File: config.mk
export PLATFORM = ihp-sg13g2
export DESIGN_NAME = keypad_entry
export DESIGN_NICKNAME = d
export VERILOG_FILES = /design/src/rtl/keypad_entry.sv
export SDC_FILE = /design/constraint.sdc
export NUM_CORES = 1
export LEC_CHECK = 0
export BUFFER_PORTS_ARGS = -buffer_cell sg13g2_buf_2
export CAP_MARGIN = 15
export CORE_ASPECT_RATIO = 0.6
export CORE_UTILIZATION = 30
export CTS_BUF_LIST = sg13g2_buf_2 sg13g2_buf_4 sg13g2_buf_8
export DETAILED_ROUTE_END_ITERATION = 12
export HOLD_SLACK_MARGIN = 0.05
export MAX_ROUTING_LAYER = Metal4
export PLACE_DENSITY = 0.44
export SYNTH_ARGS = -nofsm -noshare
export SYNTH_HDL_FRONTEND = slang
export SYNTH_SLANG_ARGS = --single-unit
File: constraint.sdc
create_clock -name clk -period 3.9 [get_ports clk]
set_clock_uncertainty 0.15 [all_clocks]
set_input_delay 0 -clock clk [delete_from_list [all_inputs] [get_ports clk]]
set_output_delay 0 -clock clk [all_outputs]
set_load 0.01 [all_outputs]
File: src/rtl/keypad_entry.sv
// keypad_entry: 4x4 matrix keypad scanner with scan-level debounce and a
// decimal accumulator. Completed numbers go to the CPU over valid/ready.
module keypad_entry #(
  parameter int SCAN_TICKS     = 5000,
  parameter int DEBOUNCE_SCANS = 4
) (
  input  logic       clk,
  input  logic       rst_n,
  output logic [3:0] row_sel,
  input  logic [3:0] col_in,
  output logic [7:0] entry,
  output logic [7:0] number,
  output logic       number_valid,
  input  logic       number_ready,
  output logic       key_valid,
  output logic [3:0] key_code,
  output logic       err
);

  localparam int            TW       = $clog2(SCAN_TICKS);
  localparam logic [TW-1:0] TICK_MAX = TW'(SCAN_TICKS - 1);
  localparam logic [3:0]    DB       = 4'(DEBOUNCE_SCANS);

  localparam logic [3:0] CODE_CLEAR = 4'd10;
  localparam logic [3:0] CODE_BACK  = 4'd11;
  localparam logic [3:0] CODE_ENTER = 4'd15;

  typedef enum logic [1:0] {
    S_IDLE,
    S_PRESSING,
    S_HELD,
    S_RELEASING
  } state_t;

  // Position-to-legend map: rows read 1 2 3 A / 4 5 6 B / 7 8 9 C / E 0 F D.
  function automatic logic [3:0] legend(input logic [3:0] pos);
    case (pos)
      4'd0:    legend = 4'd1;
      4'd1:    legend = 4'd2;
      4'd2:    legend = 4'd3;
      4'd3:    legend = 4'hA;
      4'd4:    legend = 4'd4;
      4'd5:    legend = 4'd5;
      4'd6:    legend = 4'd6;
      4'd7:    legend = 4'hB;
      4'd8:    legend = 4'd7;
      4'd9:    legend = 4'd8;
      4'd10:   legend = 4'd9;
      4'd11:   legend = 4'hC;
      4'd12:   legend = 4'hE;
      4'd13:   legend = 4'd0;
      4'd14:   legend = 4'hF;
      default: legend = 4'hD;
    endcase
  endfunction

  logic [3:0]    col_s1_q, col_s2_q;
  logic [TW-1:0] tick_q;
  logic [1:0]    row_q;
  logic [3:0]    row_sel_q;
  logic [11:0]   snap_q;
  logic [15:0]   scan_q;
  logic          scan_done_q;

  state_t        state_q;
  logic [3:0]    cnt_q;
  logic [3:0]    pos_q;
  logic          key_valid_q;
  logic [3:0]    key_code_q;

  logic [7:0]    entry_q, number_q;
  logic          number_valid_q;
  logic          err_q;

  logic [4:0]    cls_cnt;
  logic [3:0]    cls_pos;
  logic          is_none, is_key;
  logic [11:0]   prod;
  logic          xfer;

  // Two-flop synchronizer for the asynchronous column inputs.
  always_ff @(posedge clk or negedge rst_n) begin
    if (!rst_n) begin
      col_s1_q <= '0;
      col_s2_q <= '0;
    end else begin
      // NOTE: non-blocking here so each flop samples the other's old value; blocking would collapse the two stages into one.
      col_s1_q <= col_in;
      col_s2_q <= col_s1_q;
    end
  end

  // Row rotation, per-row column sampling and full-scan snapshot.
  always_ff @(posedge clk or negedge rst_n) begin
    if (!rst_n) begin
      tick_q      <= '0;
      row_q       <= '0;
      row_sel_q   <= 4'b0001;
      snap_q      <= '0;
      scan_q      <= '0;
      scan_done_q <= 1'b0;
    end else begin
      scan_done_q <= 1'b0;
      if (tick_q == TICK_MAX) begin
        tick_q    <= '0;
        row_q     <= row_q + 2'd1;
        row_sel_q <= {row_sel_q[2:0], row_sel_q[3]};
        case (row_q)
          2'd0: snap_q[3:0]  <= col_s2_q;
          2'd1: snap_q[7:4]  <= col_s2_q;
          2'd2: snap_q[11:8] <= col_s2_q;
          default: begin
            scan_q      <= {col_s2_q, snap_q};
            scan_done_q <= 1'b1;
          end
        endcase
      end else begin
        tick_q <= tick_q + TW'(1);
      end
    end
  end

  // Classify the latest full scan as NONE, a single KEY(p), or MULTI.
  always_comb begin
    // NOTE: defaults first so every path assigns every output and no latch is inferred.
    cls_cnt = '0;
    cls_pos = '0;
    for (int i = 0; i < 16; i++) begin
      if (scan_q[i]) begin
        cls_cnt = cls_cnt + 5'd1;
        cls_pos = 4'(i);
      end
    end
    is_none = (cls_cnt == 5'd0);
    is_key  = (cls_cnt == 5'd1);
  end

  // Debounce FSM: advances once per completed scan, emits one press pulse.
  always_ff @(posedge clk or negedge rst_n) begin
    if (!rst_n) begin
      state_q     <= S_IDLE;
      cnt_q       <= '0;
      pos_q       <= '0;
      key_valid_q <= 1'b0;
      key_code_q  <= '0;
    end else begin
      key_valid_q <= 1'b0;
      if (scan_done_q) begin
        case (state_q)
          S_IDLE: begin
            if (is_key) begin
              pos_q <= cls_pos;
              if (DB == 4'd1) begin
                key_valid_q <= 1'b1;
                key_code_q  <= legend(cls_pos);
                cnt_q       <= '0;
                state_q     <= S_HELD;
              end else begin
                cnt_q   <= 4'd1;
                state_q <= S_PRESSING;
              end
            end
          end
          S_PRESSING: begin
            if (is_key && cls_pos == pos_q) begin
              if (cnt_q + 4'd1 == DB) begin
                key_valid_q <= 1'b1;
                key_code_q  <= legend(pos_q);
                cnt_q       <= '0;
                state_q     <= S_HELD;
              end else begin
                cnt_q <= cnt_q + 4'd1;
              end
            end else if (is_key) begin
              pos_q <= cls_pos;
              cnt_q <= 4'd1;
            end else begin
              cnt_q   <= '0;
              state_q <= S_IDLE;
            end
          end
          S_HELD: begin
            if (is_none) begin
              if (DB == 4'd1) begin
                cnt_q   <= '0;
                state_q <= S_IDLE;
              end else begin
                cnt_q   <= 4'd1;
                state_q <= S_RELEASING;
              end
            end
          end
          default: begin
            if (is_none) begin
              if (cnt_q + 4'd1 == DB) begin
                cnt_q   <= '0;
                state_q <= S_IDLE;
              end else begin
                cnt_q <= cnt_q + 4'd1;
              end
            end else begin
              cnt_q   <= '0;
              state_q <= S_HELD;
            end
          end
        endcase
      end
    end
  end

  // Digit append computed at 12 bits so overflow past 255 is detectable.
  always_comb begin
    prod = {4'd0, entry_q} * 12'd10 + {8'd0, key_code_q};
    xfer = number_valid_q & number_ready;
  end

  // Accumulator and CPU handshake, acting on each accepted press.
  always_ff @(posedge clk or negedge rst_n) begin
    if (!rst_n) begin
      entry_q        <= '0;
      number_q       <= '0;
      number_valid_q <= 1'b0;
      err_q          <= 1'b0;
    end else begin
      err_q <= 1'b0;
      if (xfer) begin
        number_valid_q <= 1'b0;
      end
      if (key_valid_q) begin
        if (key_code_q <= 4'd9) begin
          if (prod <= 12'd255) begin
            entry_q <= prod[7:0];
          end else begin
            err_q <= 1'b1;
          end
        end else if (key_code_q == CODE_CLEAR) begin
          entry_q <= '0;
        end else if (key_code_q == CODE_BACK) begin
          entry_q <= entry_q / 8'd10;
        end else if (key_code_q == CODE_ENTER) begin
          if (!number_valid_q || xfer) begin
            // Later assignment wins: an Enter on a transfer edge keeps valid high.
            number_q       <= entry_q;
            number_valid_q <= 1'b1;
            entry_q        <= '0;
          end else begin
            err_q <= 1'b1;
          end
        end
      end
    end
  end

  assign row_sel      = row_sel_q;
  assign entry        = entry_q;
  assign number       = number_q;
  assign number_valid = number_valid_q;
  assign key_valid    = key_valid_q;
  assign key_code     = key_code_q;
  assign err          = err_q;

endmodule

# --- Word level (Yosys, flattened, before mapping) ---
# Memories as Yosys holds them, arrays and structs flattened. A register that Yosys moved wholly into a read port is not among the register bits.
# Index checks and enable logic that the tools add are counted.
# W data, S select, Z words.
totals:
  out_inout_bits: 27
  regBits: 85
  elab_cells: 162
  mem_bits_ro: 64
  n_memories: 1
op_classes:
  n_lt_le_gt_ge: 2
  n_bitwise: 5
  n_mul: 1
  n_reduce_logical: 21
  mux: 76
  addsub: 19
  n_eq_ne: 18
  n_div: 1
memory_table:
  columns: ["name", "depth", "width", "read_ports", "rd_ports_with_merged_regs", "write_ports", "line_no", "rtl"]
  rows:
  - ["(name not given)", 16, 4, 1, 1, 0, "37", "case (pos)"]
op_table:
  columns: ["operator", "count"]
  rows:
  - ["$mux W4", 21]
  - ["$add A5 B1 Y5 const B", 15]
  - ["$mux W5", 15]
  - ["$mux W8", 6]
  - ["$mux W1", 23]
  - ["$mux W2", 7]
  - ["$add A13 B1 Y13 const B", 1]
  - ["$eq A13 B13 Y1 const B", 1]
  - ["$mux W13", 1]
  - ["$add A12 B4 Y12", 1]
  - ["$eq A4 B4 Y1 const B", 3]
  - ["$le A12 B8 Y1 const B", 1]
  - ["$pmux W4 S3", 1]
  - ["$reduce_and A6 Y1", 2]
  - ["$mul A8 B3 Y11 const B", 1]
  - ["$div A8 B4 Y8 const B", 1]
  - ["$pmux W4 S2", 1]
  - ["$reduce_and A2 Y1", 4]
  - ["$reduce_and A4 Y1", 2]
  - ["$reduce_bool A4 Y1", 2]
  - ["$ne A2 B2 Y1 const B", 3]
  - ["$ne A3 B3 Y1 const B", 2]
  - ["$pmux W2 S3", 1]
  - ["$reduce_and A3 Y1", 2]
  - ["19 further kinds", 26]

# --- Logic depth before layout (Yosys ltp) ---
# Gate-level depths: netlist of run 1.
logic_depth:
  ltp_word: 36
  depth_mapped: 18
  ltp_nobuf: 14

# --- Worst setup path after synthesis of run 1 ---
# Ideal clock, no wire load.
synth_path:
  kind: "register -> register"
  startpoint: "reg scan_q[1]"
  endpoint: "reg cnt_q[3]"
  slack_ns: 1.081
  t_arrival_ns: 2.553
  required_ns: 3.633
  synth_period_minus_slack_ns: 2.819
  n_path_buf: 3
  stages_incl_launch_ff: 18
  path_cell_list: "dfrbpq_1 > buf_8 > xnor2_1 > xor2_1 > xnor2_1 > o21ai_1 > nor4_2 > xnor2_1 > xor2_1 > buf_8 > xor2_1 > nor3_1 > nand3_1 > a221oi_1 > buf_2 > nand2_2 > nor3_1 > a21o_1"
synth_between:
  elab_chain_cells: 33
  elab_cells_between_ends: 54
synth_lines:
  columns: ["item", "line_no", "rtl"]
  rows:
  - ["from (decl)", "62", "logic [15:0] scan_q;"]
  - ["from (signal assigned)", "113", "scan_q <= {col_s2_q, snap_q};"]
  - ["$mux W5", "129", "if (scan_q[i]) begin"]
  - ["$add A5 B1 Y5", "130", "cls_cnt = cls_cnt + 5'd1;"]
  - ["$mux W5", "129", null]
  - ["$add A5 B1 Y5", "130", null]
  - ["$mux W5", "129", null]
  - ["$add A5 B1 Y5", "130", null]
  - ["$mux W5", "129", null]
  - ["$add A5 B1 Y5", "130", null]
  - ["[17 not listed]", null, null]
  - ["$add A5 B1 Y5", "130", null]
  - ["$mux W5", "129", null]
  - ["$add A5 B1 Y5", "130", null]
  - ["$mux W5", "129", null]
  - ["$eq A5 B1 Y1", "135", "is_key = (cls_cnt == 5'd1);"]
  - ["$logic_and A1 B1 Y1", "165", "if (is_key && cls_pos == pos_q) begin"]
  - ["$mux W4", "165", null]
  - ["$pmux W4 S3", "149", "case (state_q)"]
  - ["to (signal assigned)", "172", "cnt_q <= cnt_q + 4'd1;"]
  - ["to (signal assigned)", "199", "cnt_q <= cnt_q + 4'd1;"]
  - ["to (decl)", "66", "logic [3:0] cnt_q;"]
# Parallel ways exist; a longest one is shown, timed or not.
# A chain may end at the register's enable or synchronous reset.

# --- Worst setup path in the final report of run 1 ---
layout_path:
  startpoint: "reg scan_q[1]"
  endpoint: "reg key_code_q[2], in the netlist key_code[2]"
layout_between:
  elab_chain_cells: 32
  elab_cells_between_ends: 48
layout_lines:
  columns: ["item", "line_no", "rtl"]
  rows:
  - ["$mux W5", "129", null]
  - ["$add A5 B1 Y5", "130", null]
  - ["$mux W5", "129", null]
  - ["$add A5 B1 Y5", "130", null]
  - ["$mux W5", "129", null]
  - ["$add A5 B1 Y5", "130", null]
  - ["$mux W5", "129", null]
  - ["$add A5 B1 Y5", "130", null]
  - ["[16 not listed]", null, null]
  - ["$mux W5", "129", null]
  - ["$add A5 B1 Y5", "130", null]
  - ["$mux W5", "129", null]
  - ["$add A5 B1 Y5", "130", null]
  - ["$mux W5", "129", null]
  - ["$eq A5 B1 Y1", "135", null]
  - ["$logic_and A1 B1 Y1 (*)", "165", null]
  - ["$reduce_and A4 Y1 (no source line) (*)", null, null]
  - ["to (decl)", "69", "logic [3:0] key_code_q;"]
# Mark *: on every way between the ends. The rest lies on a longest branch, timed or not.

==> results.md, run 1 <==
* Min Clock Period, post-route at 3490 ps
* FF+latch count, synth at 89
* Measured slew at the worst slew-check pin at 547 ps
* Syn Area/Cell at approximately 15 um^2
* Critical path launch point type: register
* WP buf/inv at 2
* Initial core utilization at 30.7%
* Gr ovfl total at 0
* Final WL at 21,700 um
* Clock latency on the worst-skew pair at between 200 and 250 ps
* CP Data Arrival Time at 3450 ps
* Non-filler instance count after layout at 764
* VDD IR max at between 3 and 4 mV
* First-pass DRT Iterations at 4
* Initial antenna violation count at 0
* Syn. warnings at 1
* Crit. End Element: register
* Die width at roughly 280 um
* Clock share of power at a little under a third
* Gate power share at 1.2%
* Switching Share at 14.3%
* CTS H-Tree Depth at 4
* Tap Cells at 0
* Area delta synth->final at 7.17%
* Clock sinks at 89
* Register share of total power at 67.5%
* Largest net degree at the start of global routing at 17
* PD cells at about 160 mW/mm^2
* Fillers at 2,306
* Deepest clock path buffer count at 2
* Die height at 182 um
* Internal power at 1560 uW
* Tot GR Track Use at 8.00%
* Final net count at 766
* Via/cell ratio at 6.52
* Die area at a little over 0.05 mm^2
* Status: finished with violations
* Delay-heaviest family, CP: XOR/XNOR gates
* WL/cell at 28.4 um
* Core ar. at 0.0350 mm^2
* Max-slew violation count at 0
* Final Hold Vio Count at 0
* Cells after DPL at 725
* Ant. Diodes at 0
* Sequential fraction of the synthesis area at 40.5%
* Critical path cell sequence: xnor2_1 > xor2_1 > xnor2_1 > o21ai_1 > nor4_2 > xnor2_1 > xor2_1 > buf_2 > buf_1 > o21ai_1 > nor4_2 > xnor2_1 > a21oi_2 > and2_2 > nand3_1 > mux2_1
* Final period util at 89.5%
* Mapped Cells at 706
* DP HPWL at 17,500 um
* Site row count at 38
* CTS tree: built
* Commonest non-fill, non-tap cells in the layout: dfrbpq_1 (89), o21ai_1 (64), nand2_1 (58)
* Leading cell type in the layout, fill and taps excluded: dfrbpq_1
* Global-route wire length before repair at approximately 35,000 um
* Leak at 1.52 uW
* Crit path max fanout at 7
* Distinct cell type count after synthesis at 35
* Failing checks: fanout limit
* Maxcap violations at 0
* DRT iter0 DRCs at 164
* Syn Nets at 713
* Clk slew on worst S/H paths at 30 ps
* Global placement routability congestion at between 0.6 and 0.7
* TNS Setup at 0 ps
* Max-fanout violation count at 1
* Psw at 260 uW
* Critical Path Most Common Cell: xnor2_1
* PortBufs at 33
* Critical path's slowest cell: xnor2_1
* Hold WC Path Type: input pin to register
* Fmax at around 290 MHz
* Ratio of cells with drive above 1 in the final layout at under 10%
* Inserted Clock Buffers at 17
* Synthesized area at roughly 0.011 mm^2
* Remaining DRCs at 0
* Cts repair resizes at 0
* CP peak stage delay at 360 ps
* Io pins at 34
* ANT nets after route at 0
* RSZ-0062 raised after global routing: false
* Req. time, crit path at about 3900 ps
* Vias in the first global route at about 5,400
* Root buf cell: buf_8
* Rel. slew slack at 78.2%
* Finish-stage setup viols at 0
* Vias at 4,978
* Crit Path Category: register to register
[cells by family (layout without fill, tap and decap cells)]
| family | Yosys count | after routing | share of synthesized area (%) |
|---|---|---|---|
| buffers and inverters | 101 | 159 | 6.88 |
| DFF | 89 | 89 | 40.5 |
| muxes | 54 | 54 | 9.16 |
| and+or+nand+nor | 255 | 255 | 21.4 |
| xor gates and xnor gates | 62 | 62 | 8.37 |
| AOI/OAI and AO/OA | 145 | 145 | 13.6 |
[worst reg2reg max path: cells and delay by family (launching register included)]
family / cells / stage delay [ps]
and+or+nand+nor: 4 / 790
DFF: 1 / 240
buffers and inverters: 2 / 240
AOI/OAI and AO/OA: 3 / 380
muxes: 1 / 200
xor gates and xnor gates: 6 / 1370
[repair_timing]
action,CTS,global route
hold endpoints to repair,17,0
endpoints found under the setup margin,0,14
hold buffers,10,0
setup buffers,0,5
[metal layers]
metal / share of wire [%] / wire (um) / global-route usage (%) / up-vias
Metal1: - / - / - / 2614
Metal2: 39 / 8530 / 10.1 / 2282
Metal3: 59 / 12800 / 12.7 / 82
Metal4: 1.6 / 357 / 0.0253 / 0
Metal5: 0 / 0 / - / -
[worst paths after layout]
kind	start	endpoint	slack, ps	depth (start not counted)
setup reg to reg	scan_q[1]	key_code[2]	410	16
hold reg to reg	tick_q[2]	tick_q[2]	130	1
hold / removal	col_in[0]	col_s1_q[0]	80	2
min in group asynchronous	rst_n	cnt_q[2]	190	2
setup / recovery	scan_q[1]	key_code[2]	410	16
max in group asynchronous	rst_n	tick_q[6]	2680	5
[power by group through the flow]
| stage | registers [uW] | clock network (uW) | logic, uW |
|---|---|---|---|
| after global placement | 1240 | 0 | 16.7 |
| after CTS | 1220 | 585 | 22.9 |
| final | 1230 | 569 | 22.2 |
| after detailed placement | 1240 | 0 | 17.0 |
| after global routing | 1220 | 621 | 24.8 |
| after floorplan | 1240 | 0 | 0.247 |
[sequential cells by signal, summed over array words and instances, names as in the netlist, 8 cells and up]
signal  count
scan_q     16
tick_q     13
snap_q     12
entry       8
number      8
[synth_stat cells]
cell type | n | area, um^2
or3_1 | 7 | 88.9
o21ai_1 | 64 | 581
nand2b_1 | 12 | 109
xnor2_1 | 47 | 682
a21o_1 | 15 | 191
xor2_1 | 15 | 218
nand3b_1 | 2 | 25.4
and2_1 | 13 | 118
dfrbpq_1 | 89 | 4360
buf_4 | 3 | 43.5
and4_1 | 4 | 58.1
a22oi_1 | 15 | 163
a21oi_2 | 1 | 14.5
nand3_1 | 38 | 345
a221oi_1 | 12 | 174
a21oi_1 | 38 | 345
and2_2 | 1 | 10.9
or4_1 | 2 | 29.0
buf_1 | 54 | 392
nand2b_2 | 1 | 14.5
or2_1 | 5 | 45.4
nand2_1 | 58 | 421
inv_1 | 34 | 185
buf_2 | 8 | 72.6
nor2_1 | 44 | 319
buf_8 | 2 | 47.2
mux2_2 | 3 | 59.9
and3_1 | 10 | 127
nor4_1 | 12 | 131
nand4_1 | 10 | 109
nor2b_1 | 10 | 90.7
nand2_2 | 1 | 10.9
nor3_1 | 23 | 209
mux2_1 | 51 | 925
nor4_2 | 2 | 43.5
[stage by stage]
| step | utilization, % | total power, uW | hold WS, ps | cell area [um^2] | worst slack [ps] |
|---|---|---|---|---|---|
| 2_1_floorplan | - | 1240 | -118 | 10800 | 1080 |
| 3_3_place_gp | 31.1 | 1250 | -58.1 | 10900 | 450 |
| 3_5_place_dp | 31.1 | 1250 | -58.9 | 10900 | 244 |
| 6_report | 32.9 | 1820 | 79.2 | 11500 | 411 |
| 4_1_cts | 32.8 | 1830 | 55.2 | 11500 | 211 |
| 5_1_grt | 32.9 | 1870 | 60.8 | 11500 | 132 |
[area by class of cell]
class                           instances  area, um^2  area share, %
Inverter                               34         185           1.61
Multi-Input combinational cell        516        5660           49.1
Clock buffer                           17         401           3.48
Clock inverter                          7        38.1          0.331
Timing Repair Buffer                  101         887           7.70
Sequential cell                        89        4360           37.8
Note: power is estimated with default switching activity, not from simulation.
==> run 2: changes to the inputs <==
--- a/config.mk
+++ b/config.mk
@@ -13,7 +13,8 @@
 export DETAILED_ROUTE_END_ITERATION = 12
 export HOLD_SLACK_MARGIN = 0.05
 export MAX_ROUTING_LAYER = Metal4
-export PLACE_DENSITY = 0.44
+export PLACE_DENSITY = 0.48
+export SETUP_SLACK_MARGIN = 0.15
 export SYNTH_ARGS = -nofsm -noshare
 export SYNTH_HDL_FRONTEND = slang
 export SYNTH_SLANG_ARGS = --single-unit
==> run 2 against run 1 <==
Compared with the run above: the run still ends with fanout limit unresolved; critical path depth unchanged; total power fell by 0.12%; sequential power about the same; maximum frequency fell by 0.14%; largest power group unchanged; largest cell class unchanged; setup slack got worse by 4.9 ps; hold slack worse by 31 ps; non-clock buffer count rose by 5; sequential cell count stayed put; die area unchanged; highest routed layer unchanged; global-route usage fell by 0.15 points; core utilization is 0.11 points higher; combinational power about the same.
==> results.md, run 2 (synthesized netlist as in run 1, its figures left out) <==
* Status: finished with violations (unchanged)
* Failing checks: fanout limit (unchanged)
* Area delta synth->final at 7.54% (was 7.17%)
* Tap Cells at 0 (unchanged)
* Measured slew at the worst slew-check pin at 459 ps (was 547 ps)
* Rel. slew slack at 81.7% (was 78.2%)
* Hold WC Path Type: register to register (was input pin to register)
* Largest net degree at the start of global routing at 17 (unchanged)
* Gr ovfl total at 0 (unchanged)
* Max FFs per register at 16 (unchanged)
* Final Hold Vio Count at 0 (unchanged)
* Worst Hold Launch: col_s1_q[1] (was col_in[0])
* Non-filler instance count after layout at 769 (was 764)
* Tot GR Track Use at 7.85% (was 8.00%)
* Via/cell ratio at 6.53 (was 6.52)
* Core ar. at 0.0350 mm^2 (unchanged)
* Finish-stage setup viols at 0 (unchanged)
* Die height at 182 um (unchanged)
* CTS tree: built (unchanged)
* Register Area at 0.00436 mm^2 (unchanged)
* Site row count at 38 (unchanged)
* Commonest non-fill, non-tap cells in the layout: dfrbpq_1 (89), o21ai_1 (64), buf_1 (59) (was dfrbpq_1 (89), o21ai_1 (64), nand2_1 (58))
* Metal2 WL at 9410 um (was 8530 um)
* Fillers at 2,301 (was 2,306)
* Io pins at 34 (unchanged)
* Crit. End Element: register (unchanged)
* First-pass DRT Iterations at 4 (unchanged)
* Clock sinks at 89 (unchanged)
* Leading cell type in the layout, fill and taps excluded: dfrbpq_1 (unchanged)
* DRT iter0 DRCs at 258 (was 164)
* DP HPWL at 17,000 um (was 17,500 um)
* RSZ-0062 raised after global routing: false (unchanged)
* Global-route wire length before repair at 34,000 um (was 34,500 um)
* Min Hold Slack at 48.5 ps (was 79.2 ps)
* Leak at 1.52 uW (about the same)
* Max-fanout violation count at 1 (unchanged)
* Final WL at 21,600 um (was 21,700 um)
* Metal4 Wirelength at 276 um (was 357 um)
* PortBufs at 33 (unchanged)
* Total power at 1810 uW (was 1820 uW)
* PD cells at 157 mW/mm^2 (was 158 mW/mm^2)
* Vias in the first global route at 5,325 (was 5,434)
* TNS Setup at 0 ps (unchanged)
* Clk slew on worst S/H paths at 30 ps (about the same)
* VDD IR max at 2.63 mV (was 3.06 mV)
* ANT nets after route at 0 (unchanged)
* R2R depth at 16 (unchanged)
* Min Clock Period, post-route at 3490 ps (about the same)
* Worst Hold Depth at 0 (was 2)
* Crit path from: scan_q[1] (unchanged)
* Fmax at 286 MHz (was 287 MHz)
* WL/cell at 28.0 um (was 28.4 um)
* Multi-input gate area at 0.00566 mm^2 (unchanged)
* Reg-to-reg startpoint: scan_q[1] (unchanged)
* Top sig layer: Metal4 (unchanged)
* Die width at 279 um (unchanged)
* Cells after DPL at 728 (was 725)
* Metal3 routed WL at 11,900 um (was 12,800 um)
* Global placement routability congestion at 0.594 (was 0.600)
* Largest Register: scan_q (unchanged)
* Remaining DRCs at 0 (unchanged)
* Ratio of cells with drive above 1 in the final layout at 8.19% (was 7.98%)
* Largest regs: scan_q (16), tick_q (13), snap_q (12) (unchanged)
* CTS H-Tree Depth at 4 (unchanged)
* Req. time, crit path at 3860 ps (about the same)
* Inserted Clock Buffers at 17 (unchanged)
* CP Data Arrival Time at 3460 ps (was 3450 ps)
* Initial core utilization at 30.7% (unchanged)
* Final period util at 89.6% (was 89.5%)
* Maxcap violations at 0 (unchanged)
* Clock latency on the worst-skew pair at 230 ps (about the same)
* Critical path launch point type: register (unchanged)
* Die area at 0.0508 mm^2 (unchanged)
* Vias at 5,023 (was 4,978)
* Ant. Diodes at 0 (unchanged)
* Max-slew violation count at 0 (unchanged)
* Final net count at 771 (was 766)
* Deepest clock path buffer count at 2 (unchanged)
* Initial antenna violation count at 0 (unchanged)
* Crit Path Category: register to register (unchanged)
* Root buf cell: buf_8 (unchanged)
* Crit path max fanout at 7 (unchanged)
## run 2: final timing paths
kind | end | slack [ps]
max in group asynchronous | cnt_q[2] | 2410
min in group asynchronous | scan_q[0] | 240
min reg2reg | col_s2_q[1] | 50
max | key_code[1] | 410
max reg2reg | key_code[1] | 410
min | col_s2_q[1] | 50
## run 2: area by class of cell
| type | instances | share of cell area, % |
|---|---|---|
| Inverter | 34 | 1.60 |
| Clock buffer | 17 | 3.47 |
| Timing Repair Buffer | 106 | 8.01 |
| Clock inverter | 7 | 0.329 |
| Sequential cell | 89 | 37.7 |
| Multi-Input combinational cell | 516 | 48.9 |
## run 2: power by group
part           switching, uW  internal (uW)
combinational           13.3           8.97
sequential              2.04           1220
clock                    242            323
## run 2: worst max-delay path, cell delays in order (launching register included)
cell,delay (ps)
dfrbpq_1,240
xnor2_1,160
xnor2_1,320
xnor2_1,360
a21oi_1,130
nor4_2,230
xnor2_1,240
xor2_1,150
buf_2,140
buf_2,110
mux2_1,150
a221oi_1,90
or4_1,200
a21oi_2,100
and2_2,140
nand3_1,260
mux2_1,200
## run 2: metrics by stage
stage / util, % / worst slack [ps] / cell area, um^2
after floorplan: - / 1080 / 10800
after global placement: 31.1 / 427 / 10900
after detailed placement: 31.1 / 214 / 10900
after CTS: 32.9 / 205 / 11500
after global routing: 33.0 / 165 / 11600
final: 33.0 / 406 / 11600
## run 2: what timing repair did
action | in CTS | in global routing
setup buffers | 0 | 7
hold buffers | 10 | 0
setup endpoints to repair | 0 | 15
gates resized for setup | 0 | 0
endpoints found under the hold margin | 18 | 0
## run 2: layer usage
layer	global-route usage [%]	vias to the layer above
Metal3	11.6	66
Metal2	11.0	2341
Metal1	-	2616
Metal5	-	-
Metal4	0.0506	0
==> run 3: changes to the inputs <==
--- a/config.mk
+++ b/config.mk
@@ -9,12 +9,11 @@
 export CAP_MARGIN = 15
 export CORE_ASPECT_RATIO = 0.6
 export CORE_UTILIZATION = 30
-export CTS_BUF_LIST = sg13g2_buf_2 sg13g2_buf_4 sg13g2_buf_8
 export DETAILED_ROUTE_END_ITERATION = 12
 export HOLD_SLACK_MARGIN = 0.05
 export MAX_ROUTING_LAYER = Metal4
 export PLACE_DENSITY = 0.48
-export SETUP_SLACK_MARGIN = 0.15
+export SLEW_MARGIN = 20
 export SYNTH_ARGS = -nofsm -noshare
 export SYNTH_HDL_FRONTEND = slang
 export SYNTH_SLANG_ARGS = --single-unit
==> run 3 against run 2 <==
Compared with the run above: the run still ends with fanout limit unresolved; critical path depth decreased by 1; register-to-register slack improved by 20 ps; combinational power grew 9.0%; setup slack better by 22 ps; clock power increased by 61%; die area unchanged; critical path type unchanged; maximum frequency up 0.62%; non-clock buffer count is the same; first-iteration DRC count fell by 5.8%; via count grew 0.14%; cell count unchanged; core utilization increased by 1.1 points.
==> results.md, run 3 (synthesized netlist as in run 1, its figures left out) <==
* Crit path max fanout at 8 (was 7)
* Failing checks: fanout limit (unchanged)
* WL/cell at 27.8 um (was 28.0 um)
* Largest regs: scan_q (16), tick_q (13), snap_q (12) (unchanged)
* Register share of total power at 56.7% (was 67.6%)
* Clk slew on worst S/H paths at 30 ps (about the same)
* Commonest non-fill, non-tap cells in the layout: dfrbpq_1 (89), o21ai_1 (64), nand2_1 (58) (was dfrbpq_1 (89), o21ai_1 (64), buf_1 (59))
* Leak at 1.51 uW (was 1.52 uW)
* Tap Cells at 0 (unchanged)
* Io pins at 34 (unchanged)
* PortBufs at 33 (unchanged)
* Leading cell type in the layout, fill and taps excluded: dfrbpq_1 (unchanged)
* Fillers at 2,259 (was 2,301)
* Remaining DRCs at 0 (unchanged)
* Vias at 5,030 (was 5,023)
* Req. time, crit path at 3930 ps (was 3860 ps)
* TNS Setup at 0 ps (unchanged)
* Die height at 182 um (unchanged)
* RSZ-0062 raised after global routing: false (unchanged)
* Final WL at 21,400 um (was 21,600 um)
* CTS tree: built (unchanged)
* Max-slew violation count at 0 (unchanged)
* Global-route wire length before repair at 33,900 um (was 34,000 um)
* Deepest clock path buffer count at 2 (unchanged)
* Max FFs per register at 16 (unchanged)
* First-pass DRT Iterations at 4 (unchanged)
* Max-fanout violation count at 1 (unchanged)
* ANT nets after route at 0 (unchanged)
* Tot GR Track Use at 7.83% (was 7.85%)
* Core ar. at 0.0350 mm^2 (unchanged)
* Clock sinks at 89 (unchanged)
* Critical path launch point type: register (unchanged)
* Vias in the first global route at 5,327 (was 5,325)
* Site row count at 38 (unchanged)
* Cts repair resizes at 0 (unchanged)
* Psw at 309 uW (was 257 uW)
* Min Hold Slack at 50.9 ps (was 48.5 ps)
* Crit. End Element: register (unchanged)
* Finish-stage setup viols at 0 (unchanged)
* CP Data Arrival Time at 3500 ps (was 3460 ps)
* Initial core utilization at 30.7% (unchanged)
* Via/cell ratio at 6.54 (was 6.53)
* Rel. slew slack at 81.5% (was 81.7%)
* Clock latency on the worst-skew pair at 300 ps (was 230 ps)
* Area delta synth->final at 11.0% (was 7.54%)
* Initial antenna violation count at 0 (unchanged)
* Layer with the highest usage: Metal3 (unchanged)
* Gate power share at 1.1% (was 1.2%)
* Hold WC Path Type: register to register (unchanged)
* CTS H-Tree Depth at 4 (unchanged)
* Measured slew at the worst slew-check pin at 464 ps (was 459 ps)
* VDD IR max at 3.61 mV (was 2.63 mV)
* Routing usage on Metal4 at 0.0506% (unchanged)
* Die width at 279 um (unchanged)
* Final Hold Vio Count at 0 (unchanged)
* Switching Share at 14.3% (was 14.2%)
* Final period util at 89.0% (was 89.6%)
* Grt Metal3 use at 11.6% (about the same)
* Inserted Clock Buffers at 17 (unchanged)
* Internal power at 1850 uW (was 1560 uW)
* Largest Register: scan_q (unchanged)
* DP HPWL at 17,000 um (unchanged)
* Crit Path Category: register to register (unchanged)
* Largest net degree at the start of global routing at 17 (unchanged)
* Die area at 0.0508 mm^2 (unchanged)
* Clock share of power at 42.2% (was 31.2%)
* Root buf cell: buf_8 (unchanged)
* DRT iter0 DRCs at 243 (was 258)
* Global placement routability congestion at 0.594 (unchanged)
* Maxcap violations at 0 (unchanged)
* Fmax at 288 MHz (was 286 MHz)
* Min Clock Period, post-route at 3470 ps (was 3490 ps)
* Final net count at 771 (unchanged)
* PD cells at 181 mW/mm^2 (was 157 mW/mm^2)
* Ant. Diodes at 0 (unchanged)
* Gr ovfl total at 0 (unchanged)
* Status: finished with violations (unchanged)
* Global-route Metal2 utilization at 10.9% (was 11.0%)
* Ratio of cells with drive above 1 in the final layout at 8.06% (was 8.19%)
## run 3: cell count changes in the layout (fill, tap and decap cells not counted), sizes merged
cell / before / now
dlygate4sd3: 10 / 13
buf: 113 / 110
## run 3: cell type report
class | instances | area (um^2) | share of cell area, %
clock buffer | 17 | 749 | 6.27
multi-input combinational | 516 | 5660 | 47.4
sequential | 89 | 4360 | 36.5
timing repair buffer | 106 | 953 | 7.98
clock inverter | 7 | 38.1 | 0.319
inverter | 34 | 185 | 1.55
## run 3: final timing paths
| path | to | cells past startpoint | slack [ps] | startpoint |
|---|---|---|---|---|
| min in group asynchronous | scan_q[0] | 2 | 180 | rst_n |
| max in group asynchronous | cnt_q[2] | 6 | 2480 | rst_n |
| min reg2reg | col_s2_q[1] | 0 | 50 | col_s1_q[1] |
| max | key_code[1] | 15 | 430 | scan_q[5] |
| min | col_s2_q[1] | 0 | 50 | col_s1_q[1] |
| max reg2reg | key_code[1] | 15 | 430 | scan_q[5] |
## run 3: metal layers
metal | vias to the layer above | routed length, um
Metal3 | 71 | 11800
Metal2 | 2342 | 9290
Metal5 | - | 0
Metal1 | 2617 | -
Metal4 | 0 | 300
## run 3: power by group through the flow
stage	clock network (uW)	registers [uW]	logic (uW)
after floorplan	0	1240	0.247
after global placement	0	1240	16.3
after detailed placement	0	1240	16.9
after CTS	930	1230	24.7
after global routing	964	1230	26.7
final	914	1230	24.3
## run 3: what timing repair did
action                                 in CTS  in global routing
hold buffers                               13                  0
setup buffers                               0                  4
setup endpoints to repair                   0                 14
endpoints found under the hold margin      31                  0
## run 3: through the flow
stage / utilization [%] / cell area [um^2] / std cells / power (uW) / worst slack, ps
final: 34.1 / 11900 / 769 / 2160 / 428
after global routing: 34.1 / 11900 / 769 / 2220 / 116
after CTS: 34.0 / 11900 / 765 / 2180 / 197
after detailed placement: 31.1 / 10900 / 728 / 1250 / 214
after global placement: 31.1 / 10900 / 728 / 1250 / 427
after floorplan: - / 10800 / 706 / 1240 / 1080
## run 3: critical path, stage by stage (launching register included)
cell and delay, ps:
dfrbpq_1 250, buf_1 180, xnor2_1 240, xnor2_1 220, xnor2_1 250, xnor2_1 360, and4_1 280, or4_1 160
and3_1 130, mux2_1 140, a221oi_1 90, or4_1 200, a21oi_2 100, and2_2 140, nand3_1 260, mux2_1 200
